**src/rtl/wb_arbiter.sv**
```systemverilog
// Write-back arbiter: merges ALU and load results into the single regfile write port.
// Optional ALU starvation guard is enabled by defining WB_STARVE_GUARD_EN.
module wb_arbiter #(
    parameter int unsigned STARVE_MAX = 3
) (
    input  logic        clock,
    input  logic        reset_n,

    input  logic        alu_valid,
    output logic        alu_ready,
    input  logic [4:0]  alu_rd,
    input  logic [31:0] alu_data,

    input  logic        mem_valid,
    output logic        mem_ready,
    input  logic [4:0]  mem_rd,
    input  logic [31:0] mem_data,

    output logic        we3,
    output logic [4:0]  wa3,
    output logic [31:0] wd3
);

    typedef enum logic [1:0] {
        GNT_NONE,
        GNT_ALU,
        GNT_MEM
    } grant_t;

    logic        alu_full;
    logic [4:0]  alu_rd_q;
    logic [31:0] alu_data_q;
    logic        mem_full;
    logic [4:0]  mem_rd_q;
    logic [31:0] mem_data_q;

    grant_t      grant;
    logic        alu_force;
    logic        alu_take;
    logic        mem_take;
    logic [4:0]  drain_rd;
    logic [31:0] drain_data;
    logic        write_en;

`ifdef WB_STARVE_GUARD_EN
    localparam logic [1:0] STARVE_LIMIT = 2'(STARVE_MAX);

    // Counts consecutive cycles the ALU entry sat full while the load entry won.
    logic [1:0] starve_cnt;

    assign alu_force = (starve_cnt == STARVE_LIMIT);

    // NOTE: sequential state uses non-blocking assignments so every flop samples pre-edge values.
    always_ff @(posedge clock or negedge reset_n) begin
        if (!reset_n) begin
            starve_cnt <= 2'd0;
        end else if (!alu_full || grant == GNT_ALU) begin
            starve_cnt <= 2'd0;
        end else if (grant == GNT_MEM) begin
            starve_cnt <= starve_cnt + 2'd1;
        end
    end
`else
    // Strict load priority; the limit parameter only matters with the guard built in.
    logic unused_starve_max;
    assign unused_starve_max = (STARVE_MAX != 0);
    assign alu_force = 1'b0;
`endif

    // NOTE: every combinational output gets a default first so no path can infer a latch.
    always_comb begin
        grant = GNT_NONE;
        if (mem_full && !(alu_full && alu_force)) begin
            grant = GNT_MEM;
        end else if (alu_full) begin
            grant = GNT_ALU;
        end
    end

    // A buffer can refill on the same edge it drains, giving one result per cycle per source.
    assign alu_ready = reset_n & (~alu_full | (grant == GNT_ALU));
    assign mem_ready = reset_n & (~mem_full | (grant == GNT_MEM));
    assign alu_take  = alu_valid & alu_ready;
    assign mem_take  = mem_valid & mem_ready;

    always_comb begin
        drain_rd   = alu_rd_q;
        drain_data = alu_data_q;
        if (grant == GNT_MEM) begin
            drain_rd   = mem_rd_q;
            drain_data = mem_data_q;
        end
    end

    // Entries targeting x0 are consumed but never reach the regfile.
    assign write_en = (grant != GNT_NONE) && (drain_rd != 5'd0);

    always_ff @(posedge clock or negedge reset_n) begin
        if (!reset_n) begin
            alu_full <= 1'b0;
            mem_full <= 1'b0;
        end else begin
            if (alu_take) begin
                alu_full <= 1'b1;
            end else if (grant == GNT_ALU) begin
                alu_full <= 1'b0;
            end
            if (mem_take) begin
                mem_full <= 1'b1;
            end else if (grant == GNT_MEM) begin
                mem_full <= 1'b0;
            end
        end
    end

    // NOTE: payload registers carry no reset; the full flags alone decide whether they mean anything.
    always_ff @(posedge clock) begin
        if (alu_take) begin
            alu_rd_q   <= alu_rd;
            alu_data_q <= alu_data;
        end
        if (mem_take) begin
            mem_rd_q   <= mem_rd;
            mem_data_q <= mem_data;
        end
    end

    always_ff @(posedge clock or negedge reset_n) begin
        if (!reset_n) begin
            we3 <= 1'b0;
            wa3 <= 5'd0;
            wd3 <= 32'd0;
        end else begin
            we3 <= write_en;
            if (write_en) begin
                wa3 <= drain_rd;
                wd3 <= drain_data;
            end
        end
    end

endmodule

```
**config.mk**
```make
export PLATFORM = asap7
export DESIGN_NAME = wb_arbiter
export DESIGN_NICKNAME = d
export VERILOG_FILES = /design/src/rtl/wb_arbiter.sv
export SDC_FILE = /design/constraint.sdc
export NUM_CORES = 1
export LEC_CHECK = 0
export ABC_CLOCK_PERIOD_IN_PS = 219
export BUFFER_PORTS_ARGS = -buffer_cell BUFx3_ASAP7_75t_R
export CORE_UTILIZATION = 40
export CORNER = BC
export DETAILED_ROUTE_END_ITERATION = 8
export HOLD_SLACK_MARGIN = 6.0
export PLACE_DENSITY = 0.6
export SKIP_CTS_REPAIR_TIMING = 1
export SLEW_MARGIN = 20
export SYNTH_ARGS = -nofsm -noshare
export SYNTH_HDL_FRONTEND = slang
export SYNTH_SLANG_ARGS = --single-unit
```
**constraint.sdc**
```tcl
# times in ps, capacitances in fF
create_clock -name clock -period 219 [get_ports clock]
set_clock_uncertainty 15 [all_clocks]
set_input_delay 0 -clock clock [delete_from_list [all_inputs] [get_ports clock]]
set_output_delay 0 -clock clock [all_outputs]
set_load 1 [all_outputs]
```
==> results.sh, run 1 <==
export IMPL_tightest_slew_ps=100
export IMPL_overflow=0
export IMPL_final_util_pct=58.3
export IMPL_synth_area_um2=72.9
export IMPL_critPathLaunchType="register"
export IMPL_gr_usage_m4_pct=2.69
export IMPL_setup_viol=0
export IMPL_wl_um=1600
export IMPL_fmax_mhz=4700
export IMPL_root_buffer="BUFx4"
export IMPL_worst_setup_path_type="reg -> reg"
export IMPL_wl_per_cell_um=1.66
export IMPL_yosysUniqueCellTypes=21
export IMPL_drv_slew=0
export IMPL_busiest_layer="M2"
export IMPL_netlist_instances=536
export IMPL_violations="hold timing"
export IMPL_ios=118
export IMPL_cts_reportedPaths_clkPinSlew_ps=11
export IMPL_cts_tree="done"
export IMPL_leakagePower_nw=57.0
export IMPL_critPathMaxFanout=15
export IMPL_cp_end_kind="register"
export IMPL_vias=5710
export IMPL_outcome="finished, violations left"
export IMPL_via_per_inst=5.91
export IMPL_crit_path_start="mem_full$_DFFE_PN0P_"
export IMPL_place_hpwl_um=1080
export IMPL_n_fill_cell=950
export IMPL_max_cap_violations=0
export IMPL_synth_area_leaders="DFFHQNx1 (30%), DFFASRHQNx1 (21%), AO21x1 (9.1%)"
export IMPL_r2r_slack_ps=6
export IMPL_start_util_pct=41.0
export IMPL_die_area_um2=240
export IMPL_portBuffers=117
export IMPL_ys_warn_count=1
export IMPL_peakVddDrop_uv=7490
export IMPL_grt_max_degree=56
export IMPL_ant_nets=0
export IMPL_yosysTopAreaCell="DFFHQNx1"
export IMPL_crit_end="wd3[14]$_DFFE_PN0P_"
export IMPL_clk_path_buf_depth=2
export IMPL_ff2ff_path_depth=5
export IMPL_use_m3_pct=15.3
export IMPL_drcViolationCount=0
export IMPL_worstPathRequired_ps=248
export IMPL_clock_latency_ps=61
export IMPL_cp_arrival_ps=242
export IMPL_htree_levels=4
export IMPL_grt_pass1_vias=4956
export IMPL_dr_pass1_iters=5
export IMPL_tns_ps=0
export IMPL_rsz0062_at_grt="no"
export IMPL_num_rows=49
export IMPL_drive_gt1_share_pct=43.1
export IMPL_cts_buffers_inserted=17
export IMPL_first_iter_violations=98
export IMPL_holdWs_ps=-53.4
export IMPL_ys_ff_latch=114
export IMPL_synth_area_per_cell_um2=0.136
export IMPL_hold_class="in -> reg"
export IMPL_r2r_end="wd3[14]$_DFFE_PN0P_"
export IMPL_hold_viol_final=76
export IMPL_final_nets=933
export IMPL_clock_sinks=114
export IMPL_seq_area_frac_synth_pct=50.4
export IMPL_antenna_cells=0
export IMPL_synth_top_area_share_pct=29.6
export IMPL_grtUsagem2_pct=17.0
export IMPL_r2r_start="mem_full$_DFFE_PN0P_"
export IMPL_place_congestion=0.549
export IMPL_min_period_ps=213
export IMPL_post_route_period_util_pct=97.1
export IMPL_track_usage_pct=7.84
export IMPL_grt_pass1_wl_um=2410
export IMPL_max_slew_margin_pct=68.7
export IMPL_core_area_um2=178
export IMPL_chipHeight_um=15.5
export IMPL_die_x_um=15.5
export IMPL_p_per_area_nw_per_um2=26500
export IMPL_area_growth_pct=42.2
report_power, final:
group	leakage, nW	internal, mW	total [mW]	switching, mW
Sequential	16.1	0.938	1.04	0.103
Combinational	35.2	0.355	0.626	0.271
Clock	5.69	0.742	1.08	0.341
cell families (layout without fill, tap and decap cells):
family / count (synthesis) / after routing / share of synthesized area [%]
flops: 114 / 114 / 50.4
compound gates: 154 / 154 / 22.8
buf+inv: 151 / 444 / 12.4
simple gates: 116 / 116 / 14.3
other cells: 1 / 40 / 0.0600
final cells by class:
type | instances | area (um2) | area share [%]
Timing Repair Buffer | 300 | 24.3 | 23.5
Clock buffer | 27 | 5.72 | 5.51
Multi-Input combinational cell | 270 | 27.0 | 26.1
Sequential cell | 114 | 36.7 | 35.4
Inverter | 112 | 4.90 | 4.73
Tap cell | 98 | 2.86 | 2.76
Tie cell | 40 | 1.75 | 1.69
Clock inverter | 5 | 0.335 | 0.324
worst min path at each step:
stage                               end  cells past startpoint  slack, ps         start
3_5_place_dp         wd3[3]$_DFFE_PN0P_                      1        -12       reset_n
2_1_floorplan      alu_full$_DFFE_PN0P_                      0        -32       reset_n
6_report       mem_data_q[13]$_DFFE_PP_                      3        -53  mem_data[13]
3_3_place_gp         wd3[4]$_DFFE_PN0P_                      1        -11       reset_n
4_1_cts              wd3[3]$_DFFE_PN0P_                      1        -84       reset_n
5_1_grt        mem_data_q[13]$_DFFE_PP_                      3        -56  mem_data[13]
critical path, stage by stage (launching register included):
cell and delay, ps:
DFFASRHQNx1 62, AND5x2 31, AOI21x1 12, OA21x2 23
BUFx3 28, OAI22x1 16
sequential cells by signal, indices dropped and copies added, names as in the netlist:
| name | count |
|---|---|
| alu_data_q | 32 |
| mem_data_q | 32 |
| wd3 | 32 |
| alu_rd_q | 5 |
| mem_rd_q | 5 |
| wa3 | 5 |
| alu_full | 1 |
| mem_full | 1 |
| we3 | 1 |
per-stage QoR:
| step | power, mW | cell area (um2) | setup slack [ps] | std cells |
|---|---|---|---|---|
| after floorplan | 1.43 | 74.6 | 27.2 | 575 |
| after global placement | 1.61 | 85.6 | 16.6 | 770 |
| after detailed placement | 1.61 | 85.6 | 13.0 | 770 |
| after CTS | 2.69 | 91.7 | 9.02 | 802 |
| after global routing | 2.83 | 104 | 0.680 | 966 |
| final | 2.75 | 104 | 6.39 | 966 |
Yosys cell counts, drive strengths merged:
master / instances
OAI22: 32
INV: 112
DFFHQN: 74
AOI21: 2
OR2: 1
DFFASRHQN: 40
AO21: 76
TIEHI: 1
NOR2: 39
BUF: 39
OA21: 5
AND4: 1
AND3: 35
AND5: 1
OAI21: 4
NAND2: 38
OA211: 35
AND2: 1
placed cells by master (no fill, tap or decap), types with 35 or more instances in the layout:
master       synthesis  layout
NOR2x1              39      39
TIEHIx1              1      40
INVx1              112     113
DFFASRHQNx1         40      40
AO21x1              76      76
OA211x2             35      35
BUFx2               21     167
AND3x1              35      35
DFFHQNx1            74      74
NAND2x1             38      38
BUFx3               10     128
layer usage:
layer  vias up  wire (um)
M7           -          0
M5           0         89
M2        3032        611
M4          81        120
M6           0          0
M1        2326          -
M3         271        781
No activity file was read; power rests on OpenSTA's default activity.
==> run 2: changes to the inputs <==
CELL_PAD_IN_SITES_DETAIL_PLACEMENT = 2   (was default)
CELL_PAD_IN_SITES_GLOBAL_PLACEMENT = 2   (was default)
CORE_UTILIZATION = 36   (was 40)
PLACE_DENSITY = 0.78   (was 0.6)
==> results.sh, run 2 (synthesized netlist as in run 1, its figures left out) <==
export IMPL_die_x_um=16.2
export IMPL_grt_pass1_vias=5281
export IMPL_p_per_area_nw_per_um2=26100
export IMPL_dr_pass1_iters=3
export IMPL_overflow=0
export IMPL_clock_sinks=114
export IMPL_hold_viol_final=116
export IMPL_drv_slew=0
export IMPL_violations="hold timing, setup timing"
export IMPL_combPwrFrac_pct=23.9
export IMPL_reg_top3="alu_data_q: 32 flops, mem_data_q: 32 flops, wd3: 32 flops"
export IMPL_htree_levels=4
export IMPL_dpl_cell_area_um2=85.5
export IMPL_power_internal_mw=1.97
export IMPL_num_rows=52
export IMPL_first_iter_violations=126
export IMPL_hold_class="in -> reg"
export IMPL_power_frac_clock_pct=37.3
export IMPL_wl_um=2050
export IMPL_final_area_um2=103
export IMPL_tns_ps=-267
export IMPL_r2r_end="wd3[22]$_DFFE_PN0P_"
export IMPL_via_per_inst=6.10
export IMPL_seq_area_um2=36.7
export IMPL_fmax_mhz=4110
export IMPL_area_growth_pct=42.0
export IMPL_crit_slowest_cell="DFFASRHQNx1"
export IMPL_mostFrequentLayoutCell="BUFx2"
export IMPL_cp_end_kind="register"
export IMPL_post_place_ws_ps=3.11
export IMPL_ios=118
export IMPL_max_cap_violations=0
export IMPL_final_cell_mix="BUFx2 (168), BUFx3 (128), INVx1 (112)"
export IMPL_wl_m3_um=1120
export IMPL_vias=5926
export IMPL_track_usage_pct=7.95
export IMPL_core_area_um2=199
export IMPL_cts_reportedPaths_clkPinSlew_ps=11
export IMPL_outcome="finished, violations left"
export IMPL_grt_pass1_wl_um=2630
export IMPL_holdPathEnd="mem_data_q[13]$_DFFE_PP_"
export IMPL_clock_latency_ps=62
export IMPL_r2r_slack_ps=-24
export IMPL_critPathMaxFanout=52
export IMPL_die_area_um2=263
export IMPL_wl_per_cell_um=2.11
export IMPL_cts_tree="done"
export IMPL_tightest_slew_ps=158
export IMPL_portBuffers=117
export IMPL_place_congestion=0.552
export IMPL_worst_setup_path_type="reg -> reg"
export IMPL_path_cells="BUFx3, BUFx6f, NAND2x1, OA211x2, INVx1, OAI22x1"
export IMPL_m2_length_um=755
export IMPL_finalPower_mw=2.70
export IMPL_clk_path_buf_depth=2
export IMPL_root_buffer="BUFx4"
export IMPL_hold_path_cell_count=3
export IMPL_cp_slowest_stage_delay_ps=53
export IMPL_n_fill_cell=1383
export IMPL_start_util_pct=36.7
export IMPL_drive_gt1_share_pct=43.3
export IMPL_chipHeight_um=16.2
export IMPL_final_nets=933
export IMPL_ff2ff_path_depth=6
export IMPL_ant_nets=0
export IMPL_cts_buffers_inserted=17
export IMPL_fin_ws_ps=-24.1
export IMPL_drcViolationCount=0
export IMPL_critPathLaunchType="register"
export IMPL_switchingPower_mw=0.729
export IMPL_swShare_pct=27.0
export IMPL_peakVddDrop_uv=6460
export IMPL_min_from="mem_data[13]"
export IMPL_worstPathRequired_ps=248
export IMPL_setup_viol=24
export IMPL_place_hpwl_um=1220
export IMPL_holdWs_ps=-53.6
export IMPL_post_route_period_util_pct=111
export IMPL_leakagePower_nw=56.6
export IMPL_seq_power_share_pct=38.8
export IMPL_dr_wl_m4_um=102
export IMPL_r2r_start="mem_full$_DFFE_PN0P_"
export IMPL_multi_input_area_um2=27.1
export IMPL_min_period_ps=243
export IMPL_antenna_cells=0
export IMPL_cp_arrival_ps=272
export IMPL_max_slew_margin_pct=50.7
export IMPL_grt_max_degree=57
-- run 2: area by class of cell --
cell class,instances,share of cell area (%)
Sequential cell,114,35.5
Multi-Input combinational cell,270,26.2
Timing Repair Buffer,300,23.6
Clock buffer,31,5.30
Inverter,112,4.74
Tap cell,104,2.93
Tie cell,40,1.69
Clock inverter,1,0.0705
-- run 2: layer usage --
metal  track usage [%]  part of all wire [%]
M7                   0                     0
M6                   0                     0
M5                2.78                   3.6
M4                2.90                   5.0
M3                16.2                    54
M2                16.9                    37
-- run 2: power by group through the flow --
| stage | logic (mW) | clock network, mW | registers [mW] |
|---|---|---|---|
| after floorplan | 0.386 | 0 | 1.05 |
| after global placement | 0.546 | 0 | 1.06 |
| after detailed placement | 0.555 | 0 | 1.06 |
| after CTS | 0.558 | 1.01 | 1.05 |
| after global routing | 0.677 | 1.04 | 1.06 |
| final | 0.645 | 1.01 | 1.05 |
-- run 2: critical path: cells and delay by family (launching register included) --
family / cells / cell delay, ps
compound gates: 2 / 33
buf+inv: 3 / 45
flops: 1 / 53
simple gates: 1 / 30
-- run 2: worst max-delay path by stage --
stage                               from                  end  slack, ps  cells after the start
floorplan           mem_full$_DFFE_PN0P_  wd3[16]$_DFFE_PN0P_         27                      6
global placement    mem_full$_DFFE_PN0P_  wd3[13]$_DFFE_PN0P_          9                      6
detailed placement  mem_full$_DFFE_PN0P_  wd3[15]$_DFFE_PN0P_          3                      6
CTS                 mem_full$_DFFE_PN0P_  wd3[31]$_DFFE_PN0P_         -1                      6
global route        mem_full$_DFFE_PN0P_  wd3[22]$_DFFE_PN0P_        -19                      6
finish              mem_full$_DFFE_PN0P_  wd3[22]$_DFFE_PN0P_        -24                      6
-- run 2: metrics by stage --
step | hold WS (ps) | std cells | util (%)
2_1_floorplan | -31.9 | 575 | -
3_3_place_gp | -0.427 | 772 | 43.0
3_5_place_dp | -0.322 | 772 | 43.0
4_1_cts | -67.9 | 804 | 45.8
5_1_grt | -56.5 | 972 | 52.1
6_report | -53.6 | 972 | 52.1
==> run 3: changes to the inputs <==
CORE_ASPECT_RATIO = 1.2   (was default)
==> results.sh, run 3 (synthesized netlist as in run 1, its figures left out) <==
export IMPL_outcome="finished, violations left"
export IMPL_violations="hold timing"
export IMPL_portBuffers=117
export IMPL_holdWs_ps=-53.3
export IMPL_ff2ff_path_depth=6
export IMPL_dp_cells=789
export IMPL_hold_class="in -> reg"
export IMPL_worstPathRequired_ps=249
export IMPL_cp_end_kind="register"
export IMPL_cts_tree="done"
export IMPL_min_from="mem_data[6]"
export IMPL_setup_viol=0
export IMPL_critPathMaxFanout=20
export IMPL_root_buffer="BUFx4"
export IMPL_via_per_inst=6.07
export IMPL_start_util_pct=36.5
export IMPL_ios=118
export IMPL_clock_sinks=114
export IMPL_path_depth=6
export IMPL_drv_slew=0
export IMPL_wl_um=2170
export IMPL_place_hpwl_um=1270
export IMPL_overflow=0
export IMPL_num_rows=57
export IMPL_tightest_slew_ps=82.2
export IMPL_final_nets=940
export IMPL_fmax_mhz=4740
export IMPL_post_route_period_util_pct=96.3
export IMPL_peakVddDrop_uv=8630
export IMPL_hold_viol_final=75
export IMPL_r2r_end="wd3[24]$_DFFE_PN0P_"
export IMPL_grt_max_degree=37
export IMPL_worst_setup_path_type="reg -> reg"
export IMPL_grt_pass1_wl_um=2610
export IMPL_path_cells="BUFx3, NAND2x1, OA21x2, NOR2x1, BUFx6f, OAI22x1"
export IMPL_wl_per_cell_um=2.19
export IMPL_path_delay_family="flip-flops"
export IMPL_rsz0062_at_grt="no"
export IMPL_r2r_slack_ps=8
export IMPL_die_x_um=15.0
export IMPL_track_usage_pct=7.93
export IMPL_cts_buffers_inserted=17
export IMPL_min_period_ps=211
export IMPL_holdPathEnd="mem_data_q[6]$_DFFE_PP_"
export IMPL_final_cells=989
export IMPL_mostFrequentLayoutCell="BUFx2"
export IMPL_cts_reportedPaths_clkPinSlew_ps=11
export IMPL_leakagePower_nw=56.9
export IMPL_antenna_cells=0
export IMPL_hold_path_cell_count=3
export IMPL_dr_pass1_iters=4
export IMPL_critical_path_buf_inv_count=2
export IMPL_n_fill_cell=1391
export IMPL_drcViolationCount=0
export IMPL_crit_path_start="mem_full$_DFFE_PN0P_"
export IMPL_tns_ps=0
export IMPL_drive_gt1_share_pct=43.7
export IMPL_core_area_um2=199
export IMPL_final_cell_mix="BUFx2 (169), BUFx3 (130), INVx1 (112)"
export IMPL_clk_path_buf_depth=2
export IMPL_chipHeight_um=17.6
export IMPL_p_per_area_nw_per_um2=26000
export IMPL_vias=6001
export IMPL_grt_pass1_vias=5259
export IMPL_place_congestion=0.527
export IMPL_critPathLaunchType="register"
export IMPL_clock_latency_ps=62
export IMPL_max_cap_violations=0
export IMPL_crit_slowest_cell="DFFASRHQNx1"
export IMPL_max_slew_margin_pct=74.3
export IMPL_reg_top3="alu_data_q: 32 flops, mem_data_q: 32 flops, wd3: 32 flops"
export IMPL_final_util_pct=52.2
export IMPL_cp_arrival_ps=241
export IMPL_htree_levels=4
export IMPL_r2r_start="mem_full$_DFFE_PN0P_"
export IMPL_first_iter_violations=102
export IMPL_ant_nets=0
export IMPL_area_growth_pct=42.9
export IMPL_die_area_um2=264
export IMPL_cp_slowest_stage_delay_ps=60
## run 3: changes by cell type in the layout (fill, tap and decap cells not counted), sizes merged
cell | previous run | this run
BUF | 331 | 329
INV | 113 | 122
## run 3: per-stage QoR
stage               power [mW]  hold WS [ps]  instance area [um2]  setup WS (ps)
floorplan                 1.43         -31.9                 74.6           27.2
global placement          1.61         -10.6                 86.4           18.9
detailed placement        1.63         -10.9                 86.4           14.8
CTS                       2.61         -77.5                 91.9           10.7
global route              2.77         -55.8                  104           3.63
finish                    2.70         -53.3                  104           8.10
## run 3: power by group
group	internal, mW	total, mW	switching, mW
logic	0.361	0.651	0.289
registers	0.938	1.05	0.113
clock network	0.625	1.00	0.378
## run 3: routing by layer
layer | global-route usage, % | wire (um)
M2 | 15.7 | 764
M3 | 17.2 | 1210
M4 | 2.57 | 118
M5 | 3.11 | 78
M6 | 0 | 0
M7 | 0 | 0
## run 3: worst min-delay path, delay by kind of cell
family | cells | cell delay, ps
AO/OA/AOI/OAI | 1 | 12
AND/OR/NAND/NOR | 1 | 11
buffers and inverters | 1 | 10
## run 3: final cells by class
cell class	count	area, um2	share of cell area, %
clock inverters	10	0.816	0.784
repair buffers	307	24.9	23.9
inverters	112	4.90	4.70
clock buffers	22	4.67	4.48
flip-flops and latches	114	36.7	35.3
multi-input cells	270	27.0	26.0
well taps	114	3.32	3.19
tie cells	40	1.75	1.68
## run 3: worst max-delay path by stage
stage / to / slack, ps
detailed placement: wd3[8]$_DFFE_PN0P_ / 15
CTS: wd3[8]$_DFFE_PN0P_ / 11
global placement: wd3[16]$_DFFE_PN0P_ / 19
floorplan: wd3[16]$_DFFE_PN0P_ / 27
global route: wd3[24]$_DFFE_PN0P_ / 4
finish: wd3[24]$_DFFE_PN0P_ / 8
